`src/rtl/wb_arbiter.sv`:
```
// Two-requester register-file write arbiter: alternating priority on contention,
// one-cycle registered write port and a saturating count of contended cycles.
module wb_arbiter #(
    parameter int DATA_W = 4,
    parameter int ADDR_W = 2
) (
    input  logic              clk,
    input  logic              rst,
    input  logic              stall,
    input  logic              req0_valid,
    input  logic [ADDR_W-1:0] req0_addr,
    input  logic [DATA_W-1:0] req0_data,
    output logic              req0_ready,
    input  logic              req1_valid,
    input  logic [ADDR_W-1:0] req1_addr,
    input  logic [DATA_W-1:0] req1_data,
    output logic              req1_ready,
    output logic              wr_en,
    output logic [ADDR_W-1:0] wr_addr,
    output logic [DATA_W-1:0] wr_data,
    output logic [7:0]        conflict_cnt
);

    typedef enum logic {PRI0 = 1'b0, PRI1 = 1'b1} pri_e;

    pri_e              state_q, state_d;
    // High for the first cycle after reset release so no transfer can be taken then.
    logic              boot_q;
    logic              grant0_s, grant1_s;
    logic              xfer0_s, xfer1_s;
    logic              wr_en_q, wr_en_d;
    logic [ADDR_W-1:0] wr_addr_q, wr_addr_d;
    logic [DATA_W-1:0] wr_data_q, wr_data_d;
    logic [7:0]        cnt_q, cnt_d;

    // Grant selection, ready generation and priority next state
    always_comb begin
        grant0_s   = 1'b0;
        grant1_s   = 1'b0;
        req0_ready = 1'b0;
        req1_ready = 1'b0;
        state_d    = state_q;
        case ({req1_valid, req0_valid})
            2'b01: grant0_s = 1'b1;
            2'b10: grant1_s = 1'b1;
            2'b11: begin
                if (state_q == PRI0) begin
                    grant0_s = 1'b1;
                end else begin
                    grant1_s = 1'b1;
                end
            end
            default: begin
                grant0_s = 1'b0;
                grant1_s = 1'b0;
            end
        endcase
        if (rst || boot_q || stall) begin
            req0_ready = 1'b0;
            req1_ready = 1'b0;
        end else begin
            req0_ready = grant0_s;
            req1_ready = grant1_s;
        end
        xfer0_s = req0_valid & req0_ready;
        xfer1_s = req1_valid & req1_ready;
        if (xfer0_s) begin
            state_d = PRI1;
        end else if (xfer1_s) begin
            state_d = PRI0;
        end else begin
            state_d = state_q;
        end
    end

    // Write-port next state and saturating conflict counter
    always_comb begin
        wr_en_d   = 1'b0;
        wr_addr_d = wr_addr_q;
        wr_data_d = {DATA_W{1'b0}};
        cnt_d     = cnt_q;
        if (xfer0_s) begin
            wr_en_d   = 1'b1;
            wr_addr_d = req0_addr;
            wr_data_d = req0_data;
        end else if (xfer1_s) begin
            wr_en_d   = 1'b1;
            wr_addr_d = req1_addr;
            wr_data_d = req1_data;
        end else begin
            wr_en_d   = 1'b0;
            wr_addr_d = wr_addr_q;
            wr_data_d = {DATA_W{1'b0}};
        end
        if (req0_valid && req1_valid && (cnt_q != 8'hFF)) begin
            cnt_d = cnt_q + 8'd1;
        end else begin
            cnt_d = cnt_q;
        end
    end

    // State registers with asynchronous reset
    always_ff @(posedge clk or posedge rst) begin
        if (rst) begin
            state_q   <= PRI0;
            boot_q    <= 1'b1;
            wr_en_q   <= 1'b0;
            wr_addr_q <= {ADDR_W{1'b0}};
            wr_data_q <= {DATA_W{1'b0}};
            cnt_q     <= 8'd0;
        end else begin
            state_q   <= state_d;
            boot_q    <= 1'b0;
            wr_en_q   <= wr_en_d;
            wr_addr_q <= wr_addr_d;
            wr_data_q <= wr_data_d;
            cnt_q     <= cnt_d;
        end
    end

    assign wr_en        = wr_en_q;
    assign wr_addr      = wr_addr_q;
    assign wr_data      = wr_data_q;
    assign conflict_cnt = cnt_q;

endmodule
```
`config.mk`:
```
export PLATFORM = ihp-sg13g2
export DESIGN_NAME = wb_arbiter
export DESIGN_NICKNAME = d
export VERILOG_FILES = /design/src/rtl/wb_arbiter.sv
export SDC_FILE = /design/constraint.sdc
export NUM_CORES = 1
export LEC_CHECK = 0
export BUFFER_PORTS_ARGS = -buffer_cell sg13g2_buf_2
export CORE_AREA = 17 17 80 83
export DETAILED_ROUTE_END_ITERATION = 10
export DIE_AREA = 0 0 97 100
export MAX_ROUTING_LAYER = Metal4
export PLACE_DENSITY = 0.59
export SLEW_MARGIN = 10
export SYNTH_ARGS = -nofsm -noshare
export SYNTH_HDL_FRONTEND = slang
export SYNTH_SLANG_ARGS = --single-unit
export TNS_END_PERCENT = 1
```
`constraint.sdc`:
```
create_clock -name clk -period 1.8 [get_ports clk]
set_input_delay 0.09 -clock clk [delete_from_list [all_inputs] [get_ports clk]]
set_output_delay 0.09 -clock clk [all_outputs]
set_load 0.005 [all_outputs]
```
==> results by group, run 1 <==
Power
  • Peak supply drop: 2.15 mV
  • Total power: 1.01 mW
  • Sequential Power Share: 68.0%
  • Leakage power: roughly 130 nW
  • P per Cell Area: 571 nW/um^2
  • Combinational share of power: 17.3%
  • Switching Share: a little over a fifth
  • Cell Int Power: between 700 and 800 uW
  • Net switching power: 214 uW
  • Clock group share of total power: around 15%

Clocking
  • Worst skew pair latency: between 150 and 200 ps
  • Number of CTS-inserted buffers: 5
  • CTS tree: built
  • Reg clk slew, reported paths: 60 ps
  • Post-CTS Setup Repair Bufs: 0
  • Post-CTS sizing: 0
  • Clk buf depth: 2
  • Cts hold-fix bufs: 0
  • Root Driver: buf_2
  • TritonCTS Sinks: 17
  • H-tree Lvls: 2

Cells and area
  • N_diodes: 0
  • Non-Filler Instances: 117
  • Synth-to-layout area growth: 26.2%
  • Final core occ: 46.8%
  • Final Instance Area: 1770 sq um
  • Most frequent cells in the layout: 38 x buf_2, 17 x dfrbpq_1, 11 x inv_1
  • Share of layout cells above drive strength 1: between 30% and 40%
  • # nets final: about 130
  • Commonest non-fill, non-tap cell in the layout: buf_2

Routing
  • Post-route DRC: 0
  • DR WL/cell: 22.5 um
  • Via-to-Cell Ratio: 5.15
  • Vias post-DR: 602
  • Drt pass-1 iters: 4
  • First DRT Iteration DRCs: 37
  • Wirelength, routed: 2640 um
  • Antenna Nets Post-Route: 0

Global route
  • GRT busiest layer: Metal2
  • Largest net degree at the start of global routing: 9
  • Metal2 GRT Util: around an eighth
  • Metal4 Use GR: 0%
  • GRT Resource Usage Total: 5.84%
  • Initial antenna violation count: 0
  • First-pass GRT wire length: 4100 um
  • Metal3 usage: roughly 5.5%
  • Gr ovfl total: 0
  • Vias in the first global route: ~650

Yosys
  • #FFs+latches synth: 17
  • Cells after Synth: 74
  • Post-Syn Nets: 91
  • Main combinational cell family by area after synthesis: simple AND/OR/NAND/NOR gates
  • Mean Syn Cell Area: 18.9 sq um
  • YS warnings: 1
  • Library cells used by synthesis: 20
  • Multiplexer area fraction after synthesis: 9.21%
  • Post-synth top area share: 59.5%
  • Cell area after synthesis: 1400 sq um
  • XOR/XNOR Fraction of Synth Area: 0%
  • Predominant post-synthesis flop cell: dfrbpq_1
  • Post-synthesis compound-gate area fraction: 8.30%
  • Largest cells by area after synthesis: dfrbpq_1 60%, mux2_1 7.8%, nand2_1 4.7%
  • Register area share after synthesis: 59.5%
  • Post-synthesis simple-gate area fraction: 17.6%
  • Top cell type by total area after synthesis: dfrbpq_1

Run
  • Maxcap violations: 0

Timing
  • Hold Fails Final Rpt: 0
  • Slew Limit Fails: 0
  • Final setup margin: roughly 740 ps
  • Final clock skew: 10.4 ps
  • Hold slack final: 55.7 ps
  • Max-fanout violation count: 0
  • Endpoints failing setup: 0
  • RSZ-0062 raised after global routing: false
  • Highest clock rate: 940 MHz
  • Fin crit share: 59.1%
  • Max_slew headroom: between 90% and 100%
  • Tmin final: 1060 ps
  • Worst Tran Pin Value: approximately 240 ps
  • Final TNS setup: 0 ps

Floorplanning
  • Core area: 3770 sq um
  • Chip width: 97 um
  • Tap cells: 0
  • Io pins: 34
  • Chip height: 100 um
  • Initial Util: 37.1%
  • Die ar.: 9700 sq um
  • Core Rows: 16

Placed design
  • Dpl hpwl: 2090 um
  • Placed Instances: 109
  • I/O Buffers: 33
  • DP Area: 1700 sq um
  • GP Congestion: 0.620
  • Setup WS pre-CTS: 772 ps

Min path
  • Worst Hold Class: input port to flip-flop

Worst setup path
  • CP max FO: 7
  • Crit Path Class: flip-flop to output port
  • CP required: 1710 ps
  • Arrival time worst endpoint: about 970 ps
  • Crit. End Element: output port
  • Setup crit start kind: flip-flop

Run status
  • Status: finished, final reports clean
==> synth_stat cells (2+ instances only) <==
master,number
o21ai_1,5
nor2_2,2
mux2_1,6
inv_1,8
nand3_1,2
a21o_1,2
a21oi_1,5
dfrbpq_1,17
nand4_1,3
nand2_1,9
nor2_1,4
nand2b_1,3
==> layer usage <==
metal   share of wire, %  wire length [um]
Metal2                61              1610
Metal3                38              1010
Metal4              0.76                20
Metal5                 0                 0
==> power groups by stage <==
stage               registers [mW]  logic (mW)  clock network (mW)
finish                       0.686       0.175               0.149
global route                 0.695       0.198               0.171
CTS                          0.686       0.181               0.154
detailed placement           0.695       0.179                   0
global placement             0.692       0.179                   0
floorplan                    0.686      0.0857                   0
==> layout make-up <==
class,instances,area [sq um]
repair buffers,37,328
clock buffers,5,45.4
fillers,237,2010
multi-input cells,46,492
tie cells,1,7.26
clock inverters,3,16.3
inverters,8,43.5
flip-flops and latches,17,833
==> worst paths after layout <==
| check | startpoint | to | slack (ps) | cells past startpoint |
|---|---|---|---|---|
| worst max-delay path | state_q | req1_ready | 740 | 5 |
| worst min-delay path | req0_data[2] | wr_data[2] | 60 | 3 |
| worst max register to register | state_q | wr_addr[1] | 770 | 5 |
| worst min register to register | conflict_cnt[0] | conflict_cnt[0] | 320 | 2 |
| max in group asynchronous | rst | conflict_cnt[4] | 1360 | 3 |
| min in group asynchronous | rst | boot_q | 130 | 2 |
==> worst max-delay path, stage by stage (launching register included) <==
cell,delay (ps)
dfrbpq_1,210
nand2b_1,80
nand4_1,190
buf_1,180
inv_1,50
buf_2,80
==> flip-flops by register name, indices dropped and copies added, names as in the netlist <==
register,cells
wr_en,1
wr_data,4
conflict_cnt,8
state_q,1
wr_addr,2
boot_q,1
==> cell families (layout without fill, tap and decap cells) <==
group / count (synthesis) / count (layout)
buffers and inverters: 10 / 53
flip-flops: 17 / 17
multiplexers: 7 / 7
AO/OA/AOI/OAI: 12 / 12
other: 1 / 1
AND/OR/NAND/NOR: 27 / 27
Power figures use the tool's default switching activity.
==> run 2: changes to the inputs <==
Settings changed: ABC_AREA from default to 1, PLACE_DENSITY 0.59 to 0.61.
Clock period 1.8 ns to 1.1 ns, I/O delays scaled along.
==> run 2 against run 1 <==
Net effect:
- synthesized cell count is 32% higher
- largest cell class unchanged
- routed wire length is 17% higher
- largest power group unchanged
- power up 49%
- first-iteration DRC count did not move
- clock skew shrank 4.1 ps
- critical path depth grew 2
- cell area increased by 7.3%
==> results by group, run 2 <==
Run status
  • Status: finished, final reports clean

Worst setup path
  • CP required: 1170 ps
  • R2r setup slk: 90 ps
  • Setup crit start kind: flip-flop
  • Top delay family on crit path: simple AND/OR/NAND/NOR gates
  • Arrival time worst endpoint: 1080 ps
  • Crit. End Element: flip-flop
  • Crit Path Class: flip-flop to flip-flop
  • Crit path buffers/inverters: 1
  • Crit-path slowest cell: dfrbpq_2
  • Launching point of the worst reg2reg path: conflict_cnt[4]
  • Reg2Reg Capture Point: conflict_cnt[1]
  • CP max FO: 8
  • Critical path's largest stage delay: about 210 ps
  • Sequence of cells on the critical path: nand3_1, nor3_2, nand3_1, buf_2, nand2_2, nand2_1, nand2_1
  • R2R cell count: 7

Routing
  • Metal4 WL: 25 um
  • First DRT Iteration DRCs: 37
  • Metal3 wire length: 1290 um
  • Via-to-Cell Ratio: between 4 and 5
  • Drt pass-1 iters: 4
  • Post-route DRC: 0
  • Wl on Metal2: 1760 um
  • Antenna Nets Post-Route: 0
  • Wirelength, routed: about 3000 um
  • Vias post-DR: 726
  • DR WL/cell: 21.0 um

Global route
  • GRT Resource Usage Total: 6.65%
  • Largest net degree at the start of global routing: 9
  • Gr ovfl total: 0
  • First-pass GRT wire length: around 4700 um
  • Vias in the first global route: 726
  • Initial antenna violation count: 0

Timing
  • Fin crit share: 91.5%
  • Highest clock rate: 993 MHz
  • Endpoints failing setup: 0
  • Final TNS setup: 0 ps
  • Final clock skew: ~6.3 ps
  • Tmin final: about 1000 ps
  • Max_slew headroom: 90.8%
  • Hold slack final: 34.1 ps
  • Max-fanout violation count: 0
  • Worst Tran Pin Value: 230 ps
  • Hold Fails Final Rpt: 0
  • Slew Limit Fails: 0

Cells and area
  • Most frequent cells in the layout: 39 x buf_2, 26 x nand2_1, 18 x inv_1
  • Final core occ: between 50% and 60%
  • Fillcell total: 243
  • Max reg flops: 8
  • # nets final: 162
  • N_diodes: 0
  • Share of layout cells above drive strength 1: about a third
  • Synth-to-layout area growth: 27.6%
  • Commonest non-fill, non-tap cell in the layout: buf_2
  • Final Instance Area: 1890 sq um

Power
  • Total power: 1.50 mW
  • Leakage power: 123 nW
  • Peak supply drop: 13.0 mV
  • P per Cell Area: 793 nW/um^2

Clocking
  • H-tree Lvls: 2
  • Root Driver: buf_2
  • Reg clk slew, reported paths: 60 ps
  • Worst skew pair latency: ~190 ps
  • Cts hold-fix bufs: 0
  • Clk buf depth: 2
  • CTS tree: built
  • TritonCTS Sinks: 17
  • Number of CTS-inserted buffers: 5

Yosys
  • Largest cells by area after synthesis: dfrbpq_1 56%, nand2_1 13%, nand3_1 7.9%
  • Post-synth top area share: 56.1%
  • Cell area after synthesis: 1480 sq um
  • Predominant post-synthesis flop cell: dfrbpq_1
  • Top cell type by total area after synthesis: dfrbpq_1
  • Post-Syn Nets: 115
  • #FFs+latches synth: 17
  • Library cells used by synthesis: 16
  • YS warnings: 1
  • Synth cell count leaders: 26 x nand2_1, 17 x dfrbpq_1, 15 x inv_1
  • Most frequent cell after synthesis: nand2_1
  • Register area share after synthesis: 56.1%
  • Mean Syn Cell Area: 15.1 sq um
  • Cells after Synth: 98

Placed design
  • I/O Buffers: 33
  • DP Area: 1810 sq um
  • GP Congestion: 0.624
  • Dpl hpwl: roughly 2400 um

Floorplanning
  • Core area: about 3800 sq um
  • Core Rows: 16
  • Initial Util: 39.3%
  • Die ar.: 9700 sq um
  • Chip width: 97 um
  • Tap cells: 0
  • Io pins: 34
  • Chip height: 100 um

Min path
  • WHS Endpoint: wr_data[3]
  • Worst Hold Depth: 3
  • Worst Hold Class: input port to flip-flop
  • Hold wc startpoint: req0_data[3]

Run
  • Maxcap violations: 0
[run 2: logic make-up (layout without fill, tap and decap cells)]
group                  Yosys count  count (layout)  synth area share, %
AND/OR/NAND/NOR                 52              52                 29.1
XOR/XNOR                         2               2                 1.96
AO/OA/AOI/OAI                    8               8                 4.89
buffers and inverters           18              66                 7.46
flip-flops                      17              17                 56.1
other                            1               1                0.489
[run 2: worst max-delay path by stage]
| stage | start | to | cells after the start |
|---|---|---|---|
| global route | conflict_cnt[2] | conflict_cnt[1] | 7 |
| global placement | conflict_cnt[3] | conflict_cnt[2] | 7 |
| floorplan | conflict_cnt[2] | conflict_cnt[0] | 7 |
| finish | conflict_cnt[4] | conflict_cnt[1] | 7 |
| detailed placement | conflict_cnt[3] | conflict_cnt[1] | 7 |
| CTS | conflict_cnt[3] | conflict_cnt[1] | 7 |
[run 2: metrics by stage]
step	std cells	setup slack [ps]
2_1_floorplan	98	217
3_3_place_gp	136	127
3_5_place_dp	136	69.0
4_1_cts	144	51.0
5_1_grt	146	-5.51
6_report	146	93.2
[run 2: metal layers]
layer | track usage (%) | part of all wire, % | vias to the layer above
Metal1 | - | - | 411
Metal4 | 0 | 0.81 | 0
Metal5 | - | 0 | -
Metal3 | 6.95 | 42 | 8
Metal2 | 12.9 | 57 | 307
[run 2: where the power goes]
part / switching (mW) / internal [mW] / total (mW)
clock: 0.148 / 0.0986 / 0.247
sequential: 0.0387 / 0.963 / 1.00
combinational: 0.130 / 0.123 / 0.253
[run 2: final cells by class]
cell class | instances | area, sq um | share of cell area [%]
inverter | 17 | 96.2 | 5.08
timing repair buffer | 41 | 359 | 19.0
clock buffer | 5 | 45.4 | 2.39
sequential | 17 | 836 | 44.2
clock inverter | 3 | 16.3 | 0.862
tie | 1 | 7.26 | 0.383
multi-input combinational | 62 | 533 | 28.2
[run 2: what timing repair did]
action	in CTS	in global routing
setup endpoints to repair	0	6
hold endpoints to repair	0	0
setup buffers	0	2
gates resized for setup	0	3
[run 2: worst register-to-register path, stage by stage, from the launching register on]
cell and delay (ps):
dfrbpq_2 210, nand3_1 120, nor3_2 150, nand3_1 110
buf_2 140, nand2_2 60, nand2_1 50, nand2_1 40
==> run 3: changes to the inputs <==
Settings changed: ABC_AREA 1 to default, PLACE_DENSITY 0.61 to 0.59.
==> run 3 against run 2 <==
Net effect:
- utilization is 2.5 points lower
- power is 9.3% higher
- combinational power is 12% higher
- final cell count is 17% lower
- worst setup slack better by 39 ps
- sequential share of layout area is 2.2 points higher
- first-iteration DRC count is 59% lower
- routed wire length is 15% lower
- via count is 17% lower
- critical path depth is 1 lower
- sequential cell count stayed put
- critical endpoint is now req1_ready
- largest cell class unchanged
==> results by group, run 3 (synthesis results as in run 1) <==
Run status
  • Status: finished, final reports clean

Power
  • Net switching power: 340 uW
  • P per Cell Area: 913 nW/um^2
  • Clock group share of total power: 14.2%
  • Sequential Power Share: 68.5%
  • Switching Share: 20.7%
  • Combinational share of power: 17.3%
  • Peak supply drop: 4.50 mV
  • Leakage power: 131 nW
  • Cell Int Power: 1.30 mW

Floorplanning
  • Die ar.: 9700 sq um
  • Chip height: 100 um
  • Tap cells: 0
  • Initial Util: 37.1%
  • Io pins: 34
  • Core Rows: 16
  • Chip width: 97 um
  • Core area: 3770 sq um

Routing
  • First DRT Iteration DRCs: 15
  • Metal3 wire length: around 900 um
  • Vias post-DR: ~600
  • Wirelength, routed: 2600 um
  • Antenna Nets Post-Route: 0
  • Wl on Metal2: roughly 1700 um
  • Drt pass-1 iters: 3
  • Post-route DRC: 0
  • Via-to-Cell Ratio: 4.95
  • Metal4 WL: 0 um
  • DR WL/cell: between 20 and 25 um

Placed design
  • I/O Buffers: 33
  • GP Congestion: 0.610
  • Placed Instances: 110
  • DP Area: 1710 sq um
  • Dpl hpwl: 2080 um

Cells and area
  • Max reg flops: 8
  • Synth-to-layout area growth: 28.5%
  • N_diodes: 0
  • Share of layout cells above drive strength 1: between 30% and 40%
  • Fillcell total: 234
  • Seq. cell area: roughly 830 sq um
  • Final core occ: 47.6%
  • Non-Filler Instances: ~120
  • Multi-input logic area: 492 sq um
  • Most frequent cells in the layout: 40 x buf_2, 17 x dfrbpq_1, 11 x inv_1
  • # nets final: 137
  • Commonest non-fill, non-tap cell in the layout: buf_2
  • Final Instance Area: between 1500 and 2000 sq um

Timing
  • Tmin final: 968 ps
  • RSZ-0062 raised after global routing: false
  • Fin crit share: 88.0%
  • Max-fanout violation count: 0
  • Final clock skew: 6.76 ps
  • Slew Limit Fails: 0
  • Endpoints failing setup: 0
  • Hold Fails Final Rpt: 0
  • Worst Tran Pin Value: 166 ps
  • Final TNS setup: 0 ps
  • Max_slew headroom: between 90% and 100%
  • Highest clock rate: about 1000 MHz

Worst setup path
  • Crit. End Element: output port
  • Arrival time worst endpoint: 910 ps
  • CP max FO: 5
  • Setup crit start kind: flip-flop
  • CP required: 1040 ps
  • Crit Path Class: flip-flop to output port

Clocking
  • Clk buf depth: 2
  • Number of CTS-inserted buffers: 5
  • Worst skew pair latency: 190 ps
  • Reg clk slew, reported paths: 50 ps
  • Cts hold-fix bufs: 0
  • H-tree Lvls: 2
  • CTS tree: built
  • Root Driver: buf_2
  • TritonCTS Sinks: 17

Global route
  • GRT Resource Usage Total: 5.82%
  • Largest net degree at the start of global routing: 9
  • Initial antenna violation count: 0
  • First-pass GRT wire length: 4000 um
  • Gr ovfl total: 0
  • Vias in the first global route: 649

Min path
  • Worst Hold Class: input port to flip-flop

Run
  • Maxcap violations: 0
run 3: worst paths after layout:
check / from / endpoint / slack, ps / cells after the start
min in group asynchronous: rst / conflict_cnt[2] / 210 / 2
min reg2reg: conflict_cnt[7] / conflict_cnt[7] / 310 / 1
min: req0_data[0] / wr_data[0] / 30 / 3
max: state_q / req1_ready / 130 / 6
max in group asynchronous: rst / wr_data[3] / 680 / 3
max reg2reg: conflict_cnt[1] / conflict_cnt[6] / 130 / 4
run 3: layer usage:
layer	global-route usage [%]	part of all wire [%]	vias to the layer above
Metal2	12.6	65	248
Metal3	5.17	35	0
Metal5	-	0	-
Metal1	-	-	351
Metal4	0	0	0
run 3: final cells by class:
class	count	area share, %
tie cells	1	0.404
clock buffers	5	2.52
inverters	8	2.42
flip-flops and latches	17	46.3
clock inverters	3	0.908
repair buffers	41	20.1
multi-input cells	46	27.3
run 3: repair_timing:
action / in CTS / in global routing
setup buffers: 0 / 3
endpoints found under the setup margin: 0 / 1
resized for setup: 0 / 1
run 3: critical path, cell delays in order (launching register included):
cell and delay (ps):
dfrbpq_1 200, nand2b_1 80, nand4_1 110, buf_2 120
buf_1 100, inv_1 40, buf_2 70
run 3: stage by stage:
stage	power [mW]	setup WS [ps]	hold WS (ps)
floorplan	1.26	207	151
global placement	1.43	153	219
detailed placement	1.43	154	222
CTS	1.66	10.7	26.4
global route	1.74	3.03	14.9
finish	1.64	132	31.9
run 3: power by group through the flow:
stage	Clock, mW	Sequential, mW	Combinational, mW
2_1_floorplan	0	1.12	0.140
3_3_place_gp	0	1.14	0.289
3_5_place_dp	0	1.14	0.292
4_1_cts	0.240	1.13	0.292
5_1_grt	0.272	1.14	0.319
6_report	0.233	1.12	0.284
